## src/rtl/bcd_seq_ctrl_if.sv

```systemverilog
// Request/grant/result bundle between two conversion requesters and the
// shared binary-to-BCD sequencer.
interface bcd_seq_ctrl_if;
   logic       REQ_A;
   logic [7:0] BIN_A;
   logic       REQ_B;
   logic [7:0] BIN_B;
   logic       GNT_A;
   logic       GNT_B;
   logic       BUSY;
   logic       DONE;
   logic       SRC;
   logic [3:0] H;
   logic [3:0] T;
   logic [3:0] O;

   modport master (
      output REQ_A, BIN_A, REQ_B, BIN_B,
      input  GNT_A, GNT_B, BUSY, DONE, SRC, H, T, O
   );

   modport slave (
      input  REQ_A, BIN_A, REQ_B, BIN_B,
      output GNT_A, GNT_B, BUSY, DONE, SRC, H, T, O
   );
endinterface

```

## src/rtl/bcd_seq_ctrl.sv

```systemverilog
// Two-requester round-robin front end around a serial double-dabble
// converter: 8-bit binary in, three registered BCD digits out.
module bcd_seq_ctrl (
   input  logic         CLK,
   input  logic         RST,
   bcd_seq_ctrl_if.slave bus
);

   typedef enum logic [1:0] {
      IDLE  = 2'd0,
      SHIFT = 2'd1,
      FIN   = 2'd2
   } state_t;

   state_t      state_q, state_d;
   logic [2:0]  cnt_q, cnt_d;
   logic        prefer_b_q, prefer_b_d;
   logic        gnt_a_q, gnt_a_d;
   logic        gnt_b_q, gnt_b_d;
   logic        src_q, src_d;
   logic [3:0]  h_q, h_d;
   logic [3:0]  t_q, t_d;
   logic [3:0]  o_q, o_d;

   logic [7:0]  sr_q, sr_d;
   logic [11:0] bcd_q, bcd_d;
   logic        owner_q, owner_d;

   logic        pick_b;
   logic [11:0] bcd_adj;
   logic [19:0] shifted;

   function automatic logic [3:0] adj_digit(input logic [3:0] d);
      return (d >= 4'd5) ? (d + 4'd3) : d;
   endfunction

   always_comb begin
      state_d    = state_q;
      cnt_d      = cnt_q;
      prefer_b_d = prefer_b_q;
      gnt_a_d    = 1'b0;
      gnt_b_d    = 1'b0;
      src_d      = src_q;
      h_d        = h_q;
      t_d        = t_q;
      o_d        = o_q;
      sr_d       = sr_q;
      bcd_d      = bcd_q;
      owner_d    = owner_q;
      pick_b     = 1'b0;

      bcd_adj = {adj_digit(bcd_q[11:8]), adj_digit(bcd_q[7:4]), adj_digit(bcd_q[3:0])};
      shifted = {bcd_adj, sr_q} << 1;

      case (state_q)
         IDLE: begin
            if (bus.REQ_A || bus.REQ_B) begin
               // B wins when alone, or when both ask and A was served last.
               pick_b     = bus.REQ_B && (!bus.REQ_A || prefer_b_q);
               owner_d    = pick_b;
               sr_d       = pick_b ? bus.BIN_B : bus.BIN_A;
               bcd_d      = 12'd0;
               cnt_d      = 3'd0;
               gnt_a_d    = !pick_b;
               gnt_b_d    = pick_b;
               prefer_b_d = !pick_b;
               state_d    = SHIFT;
            end
         end
         SHIFT: begin
            bcd_d = shifted[19:8];
            sr_d  = shifted[7:0];
            cnt_d = cnt_q + 3'd1;
            if (cnt_q == 3'd7) begin
               h_d     = shifted[19:16];
               t_d     = shifted[15:12];
               o_d     = shifted[11:8];
               src_d   = owner_q;
               state_d = FIN;
            end
         end
         FIN: begin
            state_d = IDLE;
         end
         default: begin
            state_d = IDLE;
         end
      endcase
   end

   always_ff @(posedge CLK) begin
      if (RST) begin
         state_q    <= IDLE;
         cnt_q      <= 3'd0;
         prefer_b_q <= 1'b0;
         gnt_a_q    <= 1'b0;
         gnt_b_q    <= 1'b0;
         src_q      <= 1'b0;
         h_q        <= 4'd0;
         t_q        <= 4'd0;
         o_q        <= 4'd0;
      end else begin
         state_q    <= state_d;
         cnt_q      <= cnt_d;
         prefer_b_q <= prefer_b_d;
         gnt_a_q    <= gnt_a_d;
         gnt_b_q    <= gnt_b_d;
         src_q      <= src_d;
         h_q        <= h_d;
         t_q        <= t_d;
         o_q        <= o_d;
      end
   end

   // Working registers are always reloaded on acceptance, so they need no reset.
   always_ff @(posedge CLK) begin
      sr_q    <= sr_d;
      bcd_q   <= bcd_d;
      owner_q <= owner_d;
   end

   assign bus.GNT_A = gnt_a_q;
   assign bus.GNT_B = gnt_b_q;
   assign bus.BUSY  = (state_q != IDLE);
   assign bus.DONE  = (state_q == FIN);
   assign bus.SRC   = src_q;
   assign bus.H     = h_q;
   assign bus.T     = t_q;
   assign bus.O     = o_q;

endmodule
```

## src/flat_wrapper.sv

```systemverilog
// flat-port wrapper written by rule: the top's interface ports become plain ports
module bcd_seq_ctrl_flat 
  (CLK, RST, bus_REQ_A, bus_BIN_A, bus_REQ_B, bus_BIN_B, bus_GNT_A, bus_GNT_B, bus_BUSY, bus_DONE, bus_SRC, bus_H, bus_T, bus_O);
  bcd_seq_ctrl_if bus_i ();
  input  logic CLK;
  input  logic RST;
  input wire logic [$bits(bus_i.REQ_A)-1:0] bus_REQ_A;
  input wire logic [$bits(bus_i.BIN_A)-1:0] bus_BIN_A;
  input wire logic [$bits(bus_i.REQ_B)-1:0] bus_REQ_B;
  input wire logic [$bits(bus_i.BIN_B)-1:0] bus_BIN_B;
  output wire logic [$bits(bus_i.GNT_A)-1:0] bus_GNT_A;
  output wire logic [$bits(bus_i.GNT_B)-1:0] bus_GNT_B;
  output wire logic [$bits(bus_i.BUSY)-1:0] bus_BUSY;
  output wire logic [$bits(bus_i.DONE)-1:0] bus_DONE;
  output wire logic [$bits(bus_i.SRC)-1:0] bus_SRC;
  output wire logic [$bits(bus_i.H)-1:0] bus_H;
  output wire logic [$bits(bus_i.T)-1:0] bus_T;
  output wire logic [$bits(bus_i.O)-1:0] bus_O;
  assign bus_i.REQ_A = bus_REQ_A;
  assign bus_i.BIN_A = bus_BIN_A;
  assign bus_i.REQ_B = bus_REQ_B;
  assign bus_i.BIN_B = bus_BIN_B;
  assign bus_GNT_A = bus_i.GNT_A;
  assign bus_GNT_B = bus_i.GNT_B;
  assign bus_BUSY = bus_i.BUSY;
  assign bus_DONE = bus_i.DONE;
  assign bus_SRC = bus_i.SRC;
  assign bus_H = bus_i.H;
  assign bus_T = bus_i.T;
  assign bus_O = bus_i.O;
  bcd_seq_ctrl u_core (.CLK(CLK), .RST(RST), .bus(bus_i));
endmodule
```

## config.mk

```make
export PLATFORM = asap7
export DESIGN_NAME = bcd_seq_ctrl_flat
export DESIGN_NICKNAME = d
export VERILOG_FILES = /design/src/rtl/bcd_seq_ctrl_if.sv /design/src/rtl/bcd_seq_ctrl.sv /design/src/flat_wrapper.sv
export SDC_FILE = /design/constraint.sdc
export NUM_CORES = 1
export LEC_CHECK = 0
export BUFFER_PORTS_ARGS = -buffer_cell BUFx3_ASAP7_75t_R
export CORE_AREA = 3 3 10.6 10.8
export CORNER = TC
export CTS_CLUSTER_DIAMETER = 10
export DETAILED_ROUTE_END_ITERATION = 10
export DIE_AREA = 0 0 13.6 13.8
export PLACE_DENSITY = 0.76
export REMOVE_ABC_BUFFERS = 1
export SLEW_MARGIN = 10
export SYNTH_ARGS = -nofsm -noshare
export SYNTH_HDL_FRONTEND = slang
export SYNTH_SLANG_ARGS = --single-unit
```

## constraint.sdc

```tcl
# times in ps, capacitances in fF
create_clock -name CLK -period 198 [get_ports CLK]
set_input_delay 9.9 -clock CLK [delete_from_list [all_inputs] [get_ports CLK]]
set_output_delay 9.9 -clock CLK [all_outputs]
set_load 2 [all_outputs]
```

# Word level (Yosys, flattened, before mapping)
# Index checks and enable logic that the tools add are counted.
word_totals:
  input_bits: 20
  elab_cells: 52
  register_bits: 42
  out_inout_bits: 17
op_classes:
  n_addsub: 4
  reduce_logical: 13
  n_lt_le_gt_ge: 3
  eq_ne: 5
  n_bitwise: 2
  n_mux: 13
op_table:
  columns: ["cell", "count"]
  rows:
  - ["one-hot mux 12 bit (2 select lines)", 1]
  - ["two-way mux 8 bit", 2]
  - ["one-hot mux 8 bit (2 select lines)", 1]
  - [">= comparator 4 x 3 -> 1 bit (second input constant)", 3]
  - ["two-way mux 12 bit", 1]
  - ["adder 4 x 2 -> 4 bit (second input constant)", 2]
  - ["two-way mux 4 bit", 2]
  - ["AND reduction 2 bit", 4]
  - ["two-way mux 3 bit", 2]
  - ["one-hot mux 3 bit (2 select lines)", 1]
  - ["two-way mux 2 bit", 2]
  - ["!= test 2 x 1 -> 1 bit (second input constant)", 2]
  - ["one-hot mux 2 bit (2 select lines)", 1]
  - ["nonzero test 2 bit", 2]
  - ["adder 3 x 1 -> 3 bit (second input constant)", 1]
  - ["adder 3 x 2 -> 3 bit (second input constant)", 1]
  - ["equality test 3 bit (second input constant)", 1]
  - ["OR reduction 3 bit", 1]
  - ["equality test 2 x 1 -> 1 bit (second input constant)", 1]
  - ["equality test 2 bit (second input constant)", 1]
  - ["logical NOT 1 bit", 2]
  - ["logical NOT 2 bit", 1]
  - ["logical OR 1 bit", 2]
  - ["inverter 1 bit", 2]
  - ["logical AND 1 bit", 1]

# Logic depth before layout (Yosys ltp)
# Gate-level depths: netlist of the first run.
logic_depth:
  ltp_word: 6
  mapped_depth: 6
  ltp_nobuf: 4

# Worst setup path after synthesis of the first run
# Ideal clock, no wire load.
synth_timing:
  path_kind: "register to register"
  startpoint: "register u_core.state_q[0]"
  endpoint: "register u_core.t_q[1], in the netlist u_core.bus.T[1]"
  setup_time_ps: 21.6
  stages_incl_launch_ff: 6
  path_slack_ps: -23.1
  period_less_slack_ps: 221.1
  n_path_buf: 2
  t_required_ps: 176.4
  t_arrival_ps: 199.5
  path_cell_list: "DFFHQNx1 > BUFx6f > OR4x1 > OR3x2 > BUFx6f > OAI22x1"
synth_between:
  elab_chain_cells: 2
synth_lines:
  columns: ["element", "line_no", "rtl"]
  rows:
  - ["start, declared", "bcd_seq_ctrl.sv:15", "state_t state_q, state_d;"]
  - ["start signal, assigned", "bcd_seq_ctrl.sv:103", "state_q <= state_d;"]
  - ["equality test 2 x 1 -> 1 bit", "bcd_seq_ctrl.sv:55", "case (state_q)"]
  - ["AND reduction 2 bit (no line)", null, null]
  - ["end signal, assigned", "bcd_seq_ctrl.sv:110", "t_q <= t_d;"]
  - ["end, declared", "bcd_seq_ctrl.sv:22", "logic [3:0] t_q, t_d;"]
# No other way between the ends.
# A chain may end at the register's enable or synchronous reset.

# Worst setup path in the final report of the first run
layout_timing:
  startpoint: "register u_core.state_q[0]"
  endpoint: "register u_core.t_q[2], in the netlist u_core.bus.T[2]"
# The elaborated chain is that of the path after synthesis.

==> results of run 1 <==
## metal layers
metal | vias to the layer above | global-route usage, % | wire (um)
M1 | 917 | - | -
M2 | 1195 | 8.58 | 221
M3 | 117 | 8.31 | 327
M4 | 48 | 2.22 | 69
M5 | 2 | 2.16 | 53
M6 | 2 | 0 | 0
M7 | - | 0 | 0
## cells in the mapped netlist, types with 3 or more instances
master	n	share of area (%)
AND2x2	4	1.2
AND3x1	10	3.1
AND4x1	3	1.1
AO21x1	13	4.0
AOI21x1	9	3.7
AOI221x1	7	5.0
BUFx2	7	1.8
BUFx6f	3	1.5
DFFHQNx1	42	43
INVx1	28	4.3
NAND2x1	11	3.4
NOR2x1	5	1.5
OA211x2	4	1.6
OA21x2	13	4.6
OAI21x1	6	2.4
OAI22x1	21	11
OR3x1	5	1.5
## state kept, by name, indices dropped and copies added (netlist names), 2 cells and up
signal          cells
u_core.bcd_q       12
u_core.sr_q         8
u_core.bus.H        4
u_core.bus.O        4
u_core.bus.T        4
u_core.cnt_q        3
u_core.state_q      2
## metrics by stage
stage / utilization (%) / cell area (sq um) / setup WS [ps] / instances / TNS [ps]
after floorplan: - / 27.5 / -62.5 / 193 / -1633
after global placement: 61.4 / 35.1 / -11.9 / 314 / -135
after detailed placement: 61.4 / 35.1 / -15.8 / 314 / -190
after CTS: 68.4 / 39.1 / -14.8 / 357 / -256
after global routing: 70.6 / 40.3 / -22.1 / 362 / -448
final: 70.6 / 40.3 / -16.5 / 362 / -221
## path summary, 6_finish.rpt
check	from	end	slack [ps]
max	u_core.state_q[0]	u_core.bus.T[2]	-16
min	bus_BIN_A[6]	u_core.sr_q[6]	4
max reg2reg	u_core.state_q[0]	u_core.bus.T[2]	-16
min reg2reg	u_core.bus.H[3]	u_core.bus.H[3]	49
## power by group
| part | switching, uW | internal, uW |
|---|---|---|
| logic | 54.1 | 62.4 |
| registers | 13.1 | 268 |
| clock network | 84.4 | 70.1 |
## cell type report
class / instances / area share, %
well taps: 56 / 4.05
repair buffers: 105 / 24.8
clock buffers: 7 / 1.92
multi-input cells: 122 / 35.4
inverters: 29 / 3.25
clock inverters: 1 / 0.181
flip-flops and latches: 42 / 30.4
## cell families after synthesis
kind of cell | after synthesis | synth area share (%)
XOR/XNOR | 2 | 1.12
AND/OR/NAND/NOR | 45 | 14.6
flip-flops | 42 | 42.8
AO/OA/AOI/OAI | 75 | 33.1
buffers and inverters | 41 | 8.41
## cell usage in the layout, fill, tap and decap left out, types with 3 or more instances in the layout
| cell type | Yosys | routed |
|---|---|---|
| OAI21x1 | 6 | 6 |
| NOR2x1 | 5 | 3 |
| AND2x2 | 4 | 3 |
| INVx1 | 28 | 26 |
| OA211x2 | 4 | 4 |
| NAND2x1 | 11 | 9 |
| INVx2 | 1 | 3 |
| BUFx2 | 7 | 34 |
| DFFHQNx1 | 42 | 42 |
| AOI221x1 | 7 | 7 |
| AO21x1 | 13 | 12 |
| OR3x1 | 5 | 5 |
| AOI21x1 | 9 | 9 |
| BUFx3 | 2 | 56 |
| AND4x1 | 3 | 3 |
| OAI22x1 | 21 | 21 |
| AND3x1 | 10 | 10 |
| OA21x2 | 13 | 13 |
| BUFx6f | 3 | 18 |
## worst min-delay path, cell delays in order
cell and delay (ps):
BUFx2 15, BUFx3 16, OA21x2 15, AOI21x1 8, AOI221x1 14
## what timing repair did
action | CTS | global route
hold buffers | 29 | 0
hold endpoints to repair | 14 | 0
gates resized for setup | 11 | 17
setup buffers | 5 | 4
endpoints found under the setup margin | 28 | 41
pin swaps | 2 | 11
gates cloned | 1 | 1
==> summary.md, run 1 <==
| Metric | Value |
|---|---|
| Status | finished, violations left |
| Failing checks | negative setup slack |
| Number of core rows | 28 |
| Final min period | 214 ps |
| Total CTS buffers | 5 |
| Slowest-stage cell, CP | DFFHQNx1 |
| CP cell instances | OR4x1, OR3x2, BUFx6f, OAI22x1 |
| Unrepaired setup endpoints after global routing | true |
| Worst hold slack | 3.55 ps |
| Highest clock rate | 4.66 GHz |
| Vias in the first global route | 2130 |
| Crit path DAT | 254 ps |
| CP peak stage delay | 65 ps |
| DR vias/cell | 6.30 |
| Post-DR wirelength/cell | 1.86 um |
| Iteration-0 DRC Markers | 54 |
| Critical Path Fanout Max | 6 |
| #FFs+latches synth | 42 |
| Die footprint | 188 sq um |
| Crit Path Category | flop to flop |
| Leak pwr | 0.0402 uW |
| CP endpoint kind | flop |
| Total GRT Usage | 4.35% |
| CTS Buffer Depth | 2 |
| Fill cells | 283 |
| Slew margin rel. | 80.7% |
| Unique masters post-synth | 26 |
| Worst slew pin tran | 61.7 ps |
| Antenna Violating Nets Remaining | 0 |
| Register area share after synthesis | 42.8% |
| DRC | 0 |
| Setup Viol. Count Final | 25 |
| Synth warn | 1 |
| Worst hold path class | input pin to flop |
| Hpwl dp | 471 um |
| Number of max-slew violations in the final report | 0 |
| Max-Cap Viols | 0 |
| Port Buf Inserts | 36 |
| Core area | 57.2 sq um |
| Chip height | 13.8 um |
| Grt ovf | 0 |
| Reg clk slew, reported paths | 40 ps |
| Delay-heaviest family, CP | simple AND/OR/NAND/NOR gates |
| Hold Crit Depth | 5 |
| Register area | 12.2 sq um |
| Diodes inserted | 0 |
| Worst Skew | 5.88 ps |
| Layout net count | 325 |
| Fin. Hold Viols | 0 |
| CP Depth | 4 |
| CTS root buffer | BUFx2 |
| First-pass GRT wire length | 1.05 mm |
| Crit path buffers/inverters | 1 |
| Pwr Density | 13700 mW/mm^2 |
| Syn-to-layout area delta | 40.9% |
| Multi-input logic area | 14.3 sq um |
| Max IR drop VDD | 3.74 mV |
| Share of layout cells above drive strength 1 | 48.0% |
| Cell depth of the worst flop-to-flop path | 4 |
| Total power | 553 uW |
| Post-synth ARST share | 0% |
| Period utilization | 108% |
| Synth Instances | 205 |
| CP Data Required Time | 238 ps |
| CTS tree | built |
| Clock sink count | 42 |
| Die width | 13.6 um |
| RD Place Congestion | 0.526 |
| Drt pass-1 iters | 4 |
| Final WL | 672 um |
| Num ports | 37 |
| Startpoint Class | flop |
| Top FF cell, synth | DFFHQNx1 |
| H-tree depth | 2 |
| Worst setup margin | -16.5 ps |
| Via Count | 2281 |
| Synth Cell Area | 28.6 sq um |
| Starting density of the core | 50.1% |
| Largest net degree at the start of global routing | 14 |
| Worst-Skew Late Latency | 56 ps |
| Syn Area/Cell | 0.140 sq um |
Note: power is estimated with default switching activity, not from simulation.
==> run 2, diff against run 1 <==
--- a/config.mk
+++ b/config.mk
@@ -6,12 +6,12 @@
 export NUM_CORES = 1
 export LEC_CHECK = 0
 export BUFFER_PORTS_ARGS = -buffer_cell BUFx3_ASAP7_75t_R
-export CORE_AREA = 3 3 10.6 10.8
+export CORE_AREA = 3 3 10.3 10.5
 export CORNER = TC
 export CTS_CLUSTER_DIAMETER = 10
 export DETAILED_ROUTE_END_ITERATION = 10
-export DIE_AREA = 0 0 13.6 13.8
-export PLACE_DENSITY = 0.76
+export DIE_AREA = 0 0 13.3 13.5
+export PLACE_DENSITY = 0.79
 export REMOVE_ABC_BUFFERS = 1
 export SLEW_MARGIN = 10
 export SYNTH_ARGS = -nofsm -noshare
==> constraint.sdc (replaced) <==
# times in ps, capacitances in fF
create_clock -name CLK -period 230 [get_ports CLK]
set_input_delay 11.5 -clock CLK [delete_from_list [all_inputs] [get_ports CLK]]
set_output_delay 11.5 -clock CLK [all_outputs]
set_load 2 [all_outputs]
==> run 2 against run 1 <==
Global-route usage shrank 0.17 points. Setup slack gained 24 ps. Sequential power shrank 13%. Register-to-register slack gained 24 ps. Combinational power shrank 28%. Fmax shrank 3.7%. Largest power group unchanged. The flow now finishes without violations.
==> summary.md, run 2 (synthesized netlist as in run 1, its figures left out) <==
| Metric | Value |
|---|---|
| Drt pass-1 iters | 3 (was 4) |
| Crit Path Category | flop to flop (unchanged) |
| Most common cell after layout, fill and taps aside | BUFx3 (unchanged) |
| Top Registers | u_core.bcd_q (12), u_core.sr_q (8) (unchanged) |
| Post-DR wirelength/cell | 1.82 um (was 1.86 um) |
| Most frequent cells in the layout | BUFx3 (47), DFFHQNx1 (42), BUFx2 (36) (was BUFx3 (56), DFFHQNx1 (42), BUFx2 (34)) |
| TNS Setup | 0 ps (was -221 ps) |
| Worst Skew | 5.99 ps (was 5.88 ps) |
| Crit path DAT | 263 ps (was 254 ps) |
| Clock sink count | 42 (unchanged) |
| CTS root buffer | BUFx2 (unchanged) |
| Share of layout cells above drive strength 1 | 41.5% (was 48.0%) |
| Critical Path Fanout Max | 7 (was 6) |
| Diodes inserted | 0 (unchanged) |
| Final WL | 607 um (was 672 um) |
| Setup Viol. Count Final | 0 (was 25) |
| Worst hold path class | input pin to flop (unchanged) |
| Startpoint Class | flop (unchanged) |
| Biggest register | u_core.bcd_q (unchanged) |
| Num ports | 37 (unchanged) |
| Status | finished, final reports clean (was finished, violations left) |
| Worst hold slack | 2.29 ps (was 3.55 ps) |
| CTS tree | built (unchanged) |
| CP Data Required Time | 271 ps (was 238 ps) |
| Final core utilization | 72.8% (was 70.6%) |
| Hpwl dp | 458 um (was 471 um) |
| Final min period | 223 ps (was 214 ps) |
| Syn-to-layout area delta | 29.1% (was 40.9%) |
| Total CTS buffers | 5 (unchanged) |
| Reg clk slew, reported paths | 41 ps (was 40 ps) |
| Grt ovf | 0 (unchanged) |
| RD Place Congestion | 0.527 (was 0.526) |
| Via Count | 2125 (was 2281) |
| Largest net degree at the start of global routing | 15 (was 14) |
| Largest register FFs | 12 (unchanged) |
| DR vias/cell | 6.36 (was 6.30) |
| DRC | 0 (unchanged) |
| Die width | 13.3 um (was 13.6 um) |
| Starting density of the core | 56.3% (was 50.1%) |
| CTS Buffer Depth | 2 (unchanged) |
| M4 wire length | 66 um (was 69 um) |
| M3 wire length | 295 um (was 327 um) |
| Wl on M2 | 215 um (was 221 um) |
| Port Buf Inserts | 36 (unchanged) |
| Finished Layout Cells | 334 (was 362) |
| First-pass GRT wire length | 976 um (was 1.05 mm) |
| Number of max-slew violations in the final report | 0 (unchanged) |
| Slew margin rel. | 78.6% (was 80.7%) |
| Antenna Violating Nets Remaining | 0 (unchanged) |
| Max-Cap Viols | 0 (unchanged) |
| CP endpoint kind | flop (unchanged) |
| Worst slew pin tran | 68.5 ps (was 61.7 ps) |
| Chip height | 13.5 um (was 13.8 um) |
| Period utilization | 96.8% (was 108%) |
| Unrepaired setup endpoints after global routing | false (was true) |
| Iteration-0 DRC Markers | 61 (was 54) |
| Die footprint | 180 sq um (was 188 sq um) |
| H-tree depth | 2 (unchanged) |
| Number of core rows | 26 (was 28) |
| Total GRT Usage | 4.18% (was 4.35%) |
| Max IR drop VDD | 4.73 mV (was 3.74 mV) |
| Highest clock rate | 4.49 GHz (was 4.66 GHz) |
| Core area | 50.8 sq um (was 57.2 sq um) |
| Pwr Density | 13300 mW/mm^2 (was 13700 mW/mm^2) |
| Leak pwr | 0.0334 uW (was 0.0402 uW) |
| Worst-Skew Late Latency | 56 ps (about the same) |
| Fin. Hold Viols | 0 (unchanged) |
| Placed cell count | 295 (was 314) |
| Layout net count | 301 (was 325) |
| Vias in the first global route | 2003 (was 2130) |
-- run 2: cell type report --
type | instances | area (sq um)
repair buffers | 81 | 6.81
inverters | 29 | 1.30
multi-input cells | 122 | 14.0
clock buffers | 8 | 1.12
fillers | 245 | 13.8
well taps | 52 | 1.52
flip-flops and latches | 42 | 12.2
-- run 2: what timing repair did --
item	in CTS	in global routing
gates resized for setup	0	1
setup buffers	0	0
endpoints found under the hold margin	16	1
hold buffers	30	1
setup endpoints to repair	0	1
-- run 2: final timing paths --
check | slack, ps | cells after the start | startpoint | to
setup / recovery | 7 | 4 | u_core.state_q[0] | u_core.bus.T[1]
hold / removal | 2 | 5 | bus_BIN_A[5] | u_core.sr_q[5]
setup reg to reg | 7 | 4 | u_core.state_q[0] | u_core.bus.T[1]
hold reg to reg | 49 | 1 | u_core.owner_q | u_core.bus.SRC
-- run 2: worst max-delay path: stages (launching register included) --
cell and delay (ps):
DFFHQNx1 69, OR4x1 43, OR3x2 45, BUFx3 32
OAI22x1 17
-- run 2: routing by layer --
metal  GRT usage [%]  vias to the layer above  share of wire (%)
M4              2.53                       35                 11
M7                 0                        -                  0
M2              8.11                     1130                 35
M1                 -                      869                  -
M5              1.40                        0                4.9
M3              8.29                       91                 49
M6                 0                        0                  0
-- run 2: metrics by stage --
step	area (sq um)	total power, uW	setup slack [ps]
detailed placement	33.6	326	13.5
global placement	33.6	325	16.9
CTS	36.9	493	5.13
floorplan	27.5	304	-30.5
finish	37.0	492	7.30
global route	37.0	505	1.58
-- run 2: report_power, final --
group,leakage (uW),internal [uW],switching [uW]
clock,0.00150,91.1,73.1
combinational,0.0226,43.6,39.8
sequential,0.00934,231,13.1
total,0.0334,366,126
==> run 3, diff against run 2 <==
--- a/config.mk
+++ b/config.mk
@@ -11,6 +11,7 @@
 export CTS_CLUSTER_DIAMETER = 10
 export DETAILED_ROUTE_END_ITERATION = 10
 export DIE_AREA = 0 0 13.3 13.5
+export HOLD_SLACK_MARGIN = 2.0
 export PLACE_DENSITY = 0.79
 export REMOVE_ABC_BUFFERS = 1
 export SLEW_MARGIN = 10
==> constraint.sdc (replaced) <==
# times in ps, capacitances in fF
create_clock -name CLK -period 211 [get_ports CLK]
set_input_delay 10.55 -clock CLK [delete_from_list [all_inputs] [get_ports CLK]]
set_output_delay 10.55 -clock CLK [all_outputs]
set_load 2 [all_outputs]
==> run 3 against run 2 <==
Wire length up 2.0%. Setup slack worse by 5.0 ps. Largest cell class unchanged. Clock skew down 0.82 ps. Clock power down 20%. Sequential power up 9.0%. Global-route usage up 0.094 points. Via count up 3.0%. Design area up 2.5%. Power up 0.27%. Highest routed layer unchanged. Sequential share of layout area down 0.82 points. Non-clock buffer count up 10. Sequential cell count unchanged.
==> summary.md, run 3 (synthesized netlist as in run 1, its figures left out) <==
| Metric | Value |
|---|---|
| Grt ovf | 0 (unchanged) |
| Slew margin rel. | 78.5% (was 78.6%) |
| Port Buf Inserts | 36 (unchanged) |
| CTS root buffer | BUFx2 (unchanged) |
| Total CTS buffers | 5 (unchanged) |
| Hold Startpoint | bus_BIN_A[4] (was bus_BIN_A[5]) |
| Worst-Skew Late Latency | 54 ps (was 56 ps) |
| Core area | 50.8 sq um (unchanged) |
| Number of max-slew violations in the final report | 0 (unchanged) |
| Setup Viol. Count Final | 0 (unchanged) |
| Sw Pwr | 134 uW (was 126 uW) |
| Die footprint | 180 sq um (unchanged) |
| Starting density of the core | 56.3% (unchanged) |
| Max IR drop VDD | 2.85 mV (was 4.73 mV) |
| CP Data Required Time | 250 ps (was 271 ps) |
| TNS Setup | 0 ps (unchanged) |
| Comb power frac | 19.5% (was 17.0%) |
| FF-to-FF setup slack | 2 ps (was 7 ps) |
| Top Registers | u_core.bcd_q (12), u_core.sr_q (8) (unchanged) |
| Largest net degree at the start of global routing | 13 (was 15) |
| Most frequent CP cell | BUFx6f |
| Final WL | 619 um (was 607 um) |
| Share of layout cells above drive strength 1 | 44.2% (was 41.5%) |
| Max-Cap Viols | 0 (unchanged) |
| RD Place Congestion | 0.531 (was 0.527) |
| CTS Buffer Depth | 2 (unchanged) |
| Drt pass-1 iters | 4 (was 3) |
| Area after DPL | 34.3 sq um (was 33.6 sq um) |
| Fill cells | 246 (was 245) |
| First-pass GRT wire length | 1.00 mm (was 976 um) |
| Syn-to-layout area delta | 32.4% (was 29.1%) |
| Sequential cell fraction of total power | 53.9% (was 49.7%) |
| H-tree depth | 2 (unchanged) |
| Clock power share | 26.7% (was 33.4%) |
| Worst reg2reg startpoint | u_core.state_q[1] (was u_core.state_q[0]) |
| Hold Crit Depth | 5 (unchanged) |
| Cell depth of the worst flop-to-flop path | 5 (was 4) |
| Most frequent cells in the layout | BUFx3 (52), DFFHQNx1 (42), BUFx2 (37) (was BUFx3 (47), DFFHQNx1 (42), BUFx2 (36)) |
| Switch share | 27.1% (was 25.6%) |
| Status | finished, final reports clean (unchanged) |
| CP endpoint kind | flop (unchanged) |
| Final core utilization | 74.6% (was 72.8%) |
| CTS tree | built (unchanged) |
| Most common cell after layout, fill and taps aside | BUFx3 (unchanged) |
| Largest register FFs | 12 (unchanged) |
| Startpoint Class | flop (unchanged) |
| Num ports | 37 (unchanged) |
| Die width | 13.3 um (unchanged) |
| Final instance area | 37.9 sq um (was 37.0 sq um) |
| Post-DR wirelength/cell | 1.80 um (was 1.82 um) |
| Vias in the first global route | 2100 (was 2003) |
| Final min period | 209 ps (was 223 ps) |
| Chip height | 13.5 um (unchanged) |
| Fin. Hold Viols | 0 (unchanged) |
| Layout net count | 311 (was 301) |
| Number of core rows | 26 (unchanged) |
| Hold worst-path end | u_core.sr_q[4] (was u_core.sr_q[5]) |
| Slowest-stage cell, CP | DFFHQNx1 (unchanged) |
| Worst hold path class | input pin to flop (unchanged) |
| Total GRT Usage | 4.27% (was 4.18%) |
| Worst slew pin tran | 68.7 ps (was 68.5 ps) |
| Highest clock rate | 4.79 GHz (was 4.49 GHz) |
| CP peak stage delay | 69 ps (about the same) |
| Critical Path Fanout Max | 7 (unchanged) |
| Unrepaired setup endpoints after global routing | true (was false) |
| DR vias/cell | 6.36 (about the same) |
| Antenna Violating Nets Remaining | 0 (unchanged) |
| Clock sink count | 42 (unchanged) |
| Diodes inserted | 0 (unchanged) |
| Period utilization | 98.9% (was 96.8%) |
| DRC | 0 (unchanged) |
| Reg-to-reg endpoint | u_core.bus.O[0] (was u_core.bus.T[1]) |
| Pwr Density | 13000 mW/mm^2 (was 13300 mW/mm^2) |
| Crit Path Category | flop to flop (unchanged) |
| Crit path DAT | 248 ps (was 263 ps) |
| Iteration-0 DRC Markers | 44 (was 61) |
| Hpwl dp | 459 um (was 458 um) |
| Worst Skew | 5.16 ps (was 5.99 ps) |
| Biggest register | u_core.bcd_q (unchanged) |
| Reg clk slew, reported paths | 37 ps (was 41 ps) |
| CP cell instances | INVx2, BUFx6f, OR3x2, BUFx6f, OAI22x1 (was OR4x1, OR3x2, BUFx3, OAI22x1) |
| Via Count | 2188 (was 2125) |
| Int Pwr | 360 uW (was 366 uW) |
| Leak pwr | 0.0356 uW (was 0.0334 uW) |
run 3: cell count changes in the layout (fill, tap and decap cells not counted), sizes merged:
cell,delta
BUF,+10
run 3: what timing repair did:
action | 4_1_cts | 5_1_grt
hold endpoints to repair | 14 | 0
endpoints found under the setup margin | 1 | 27
resized for setup | 1 | 8
hold buffers | 31 | 0
gates cloned | 0 | 0
setup buffers | 1 | 1
pin swaps | 0 | 3
run 3: area by class of cell:
| cell class | instances | area [sq um] | share of cell area (%) |
|---|---|---|---|
| repair buffers | 91 | 7.98 | 21.0 |
| multi-input cells | 122 | 14.1 | 37.2 |
| inverters | 29 | 1.31 | 3.46 |
| clock buffers | 8 | 0.758 | 2.00 |
| flip-flops and latches | 42 | 12.2 | 32.3 |
| well taps | 52 | 1.52 | 4.00 |
run 3: power by group through the flow:
stage	Clock, uW	Sequential [uW]	Combinational (uW)
after floorplan	0	276	56.0
after global placement	0	276	81.9
after detailed placement	0	276	82.5
after CTS	132	266	94.3
after global routing	140	267	101
final	132	266	96.0
run 3: routing by layer:
metal	vias up	global-route usage (%)	wire, um
M1	889	-	-
M6	0	0	0
M7	-	0	0
M5	0	1.85	35
M4	42	2.21	64
M2	1156	8.08	216
M3	101	8.64	303
run 3: metrics by stage:
step / instances / total power, uW / setup WS (ps) / hold slack (ps)
after global placement: 303 / 358 / 8.12 / 28.3
final: 344 / 493 / 2.26 / 4.22
after detailed placement: 303 / 358 / 5.19 / 28.7
after CTS: 343 / 492 / 0.172 / 2.43
after global routing: 344 / 507 / -1.82 / 3.64
after floorplan: 193 / 332 / -49.5 / 7.72
run 3: worst max-delay path by stage:
stage / startpoint / slack, ps / endpoint
after floorplan: u_core.state_q[1] / -50 / u_core.state_q[0]
after global placement: u_core.state_q[0] / 8 / u_core.bus.T[2]
after detailed placement: u_core.cnt_q[2] / 5 / u_core.bus.T[2]
after CTS: u_core.state_q[0] / 0.2 / u_core.bus.T[2]
after global routing: u_core.state_q[0] / -2 / bus_BUSY
final: u_core.state_q[1] / 2 / u_core.bus.O[0]
run 3: critical path, delay by kind of cell, from the launching register on:
kind            cells  cell delay (ps)
simple gates        1               44
compound gates      1               15
flops               1               69
buf+inv             3               64
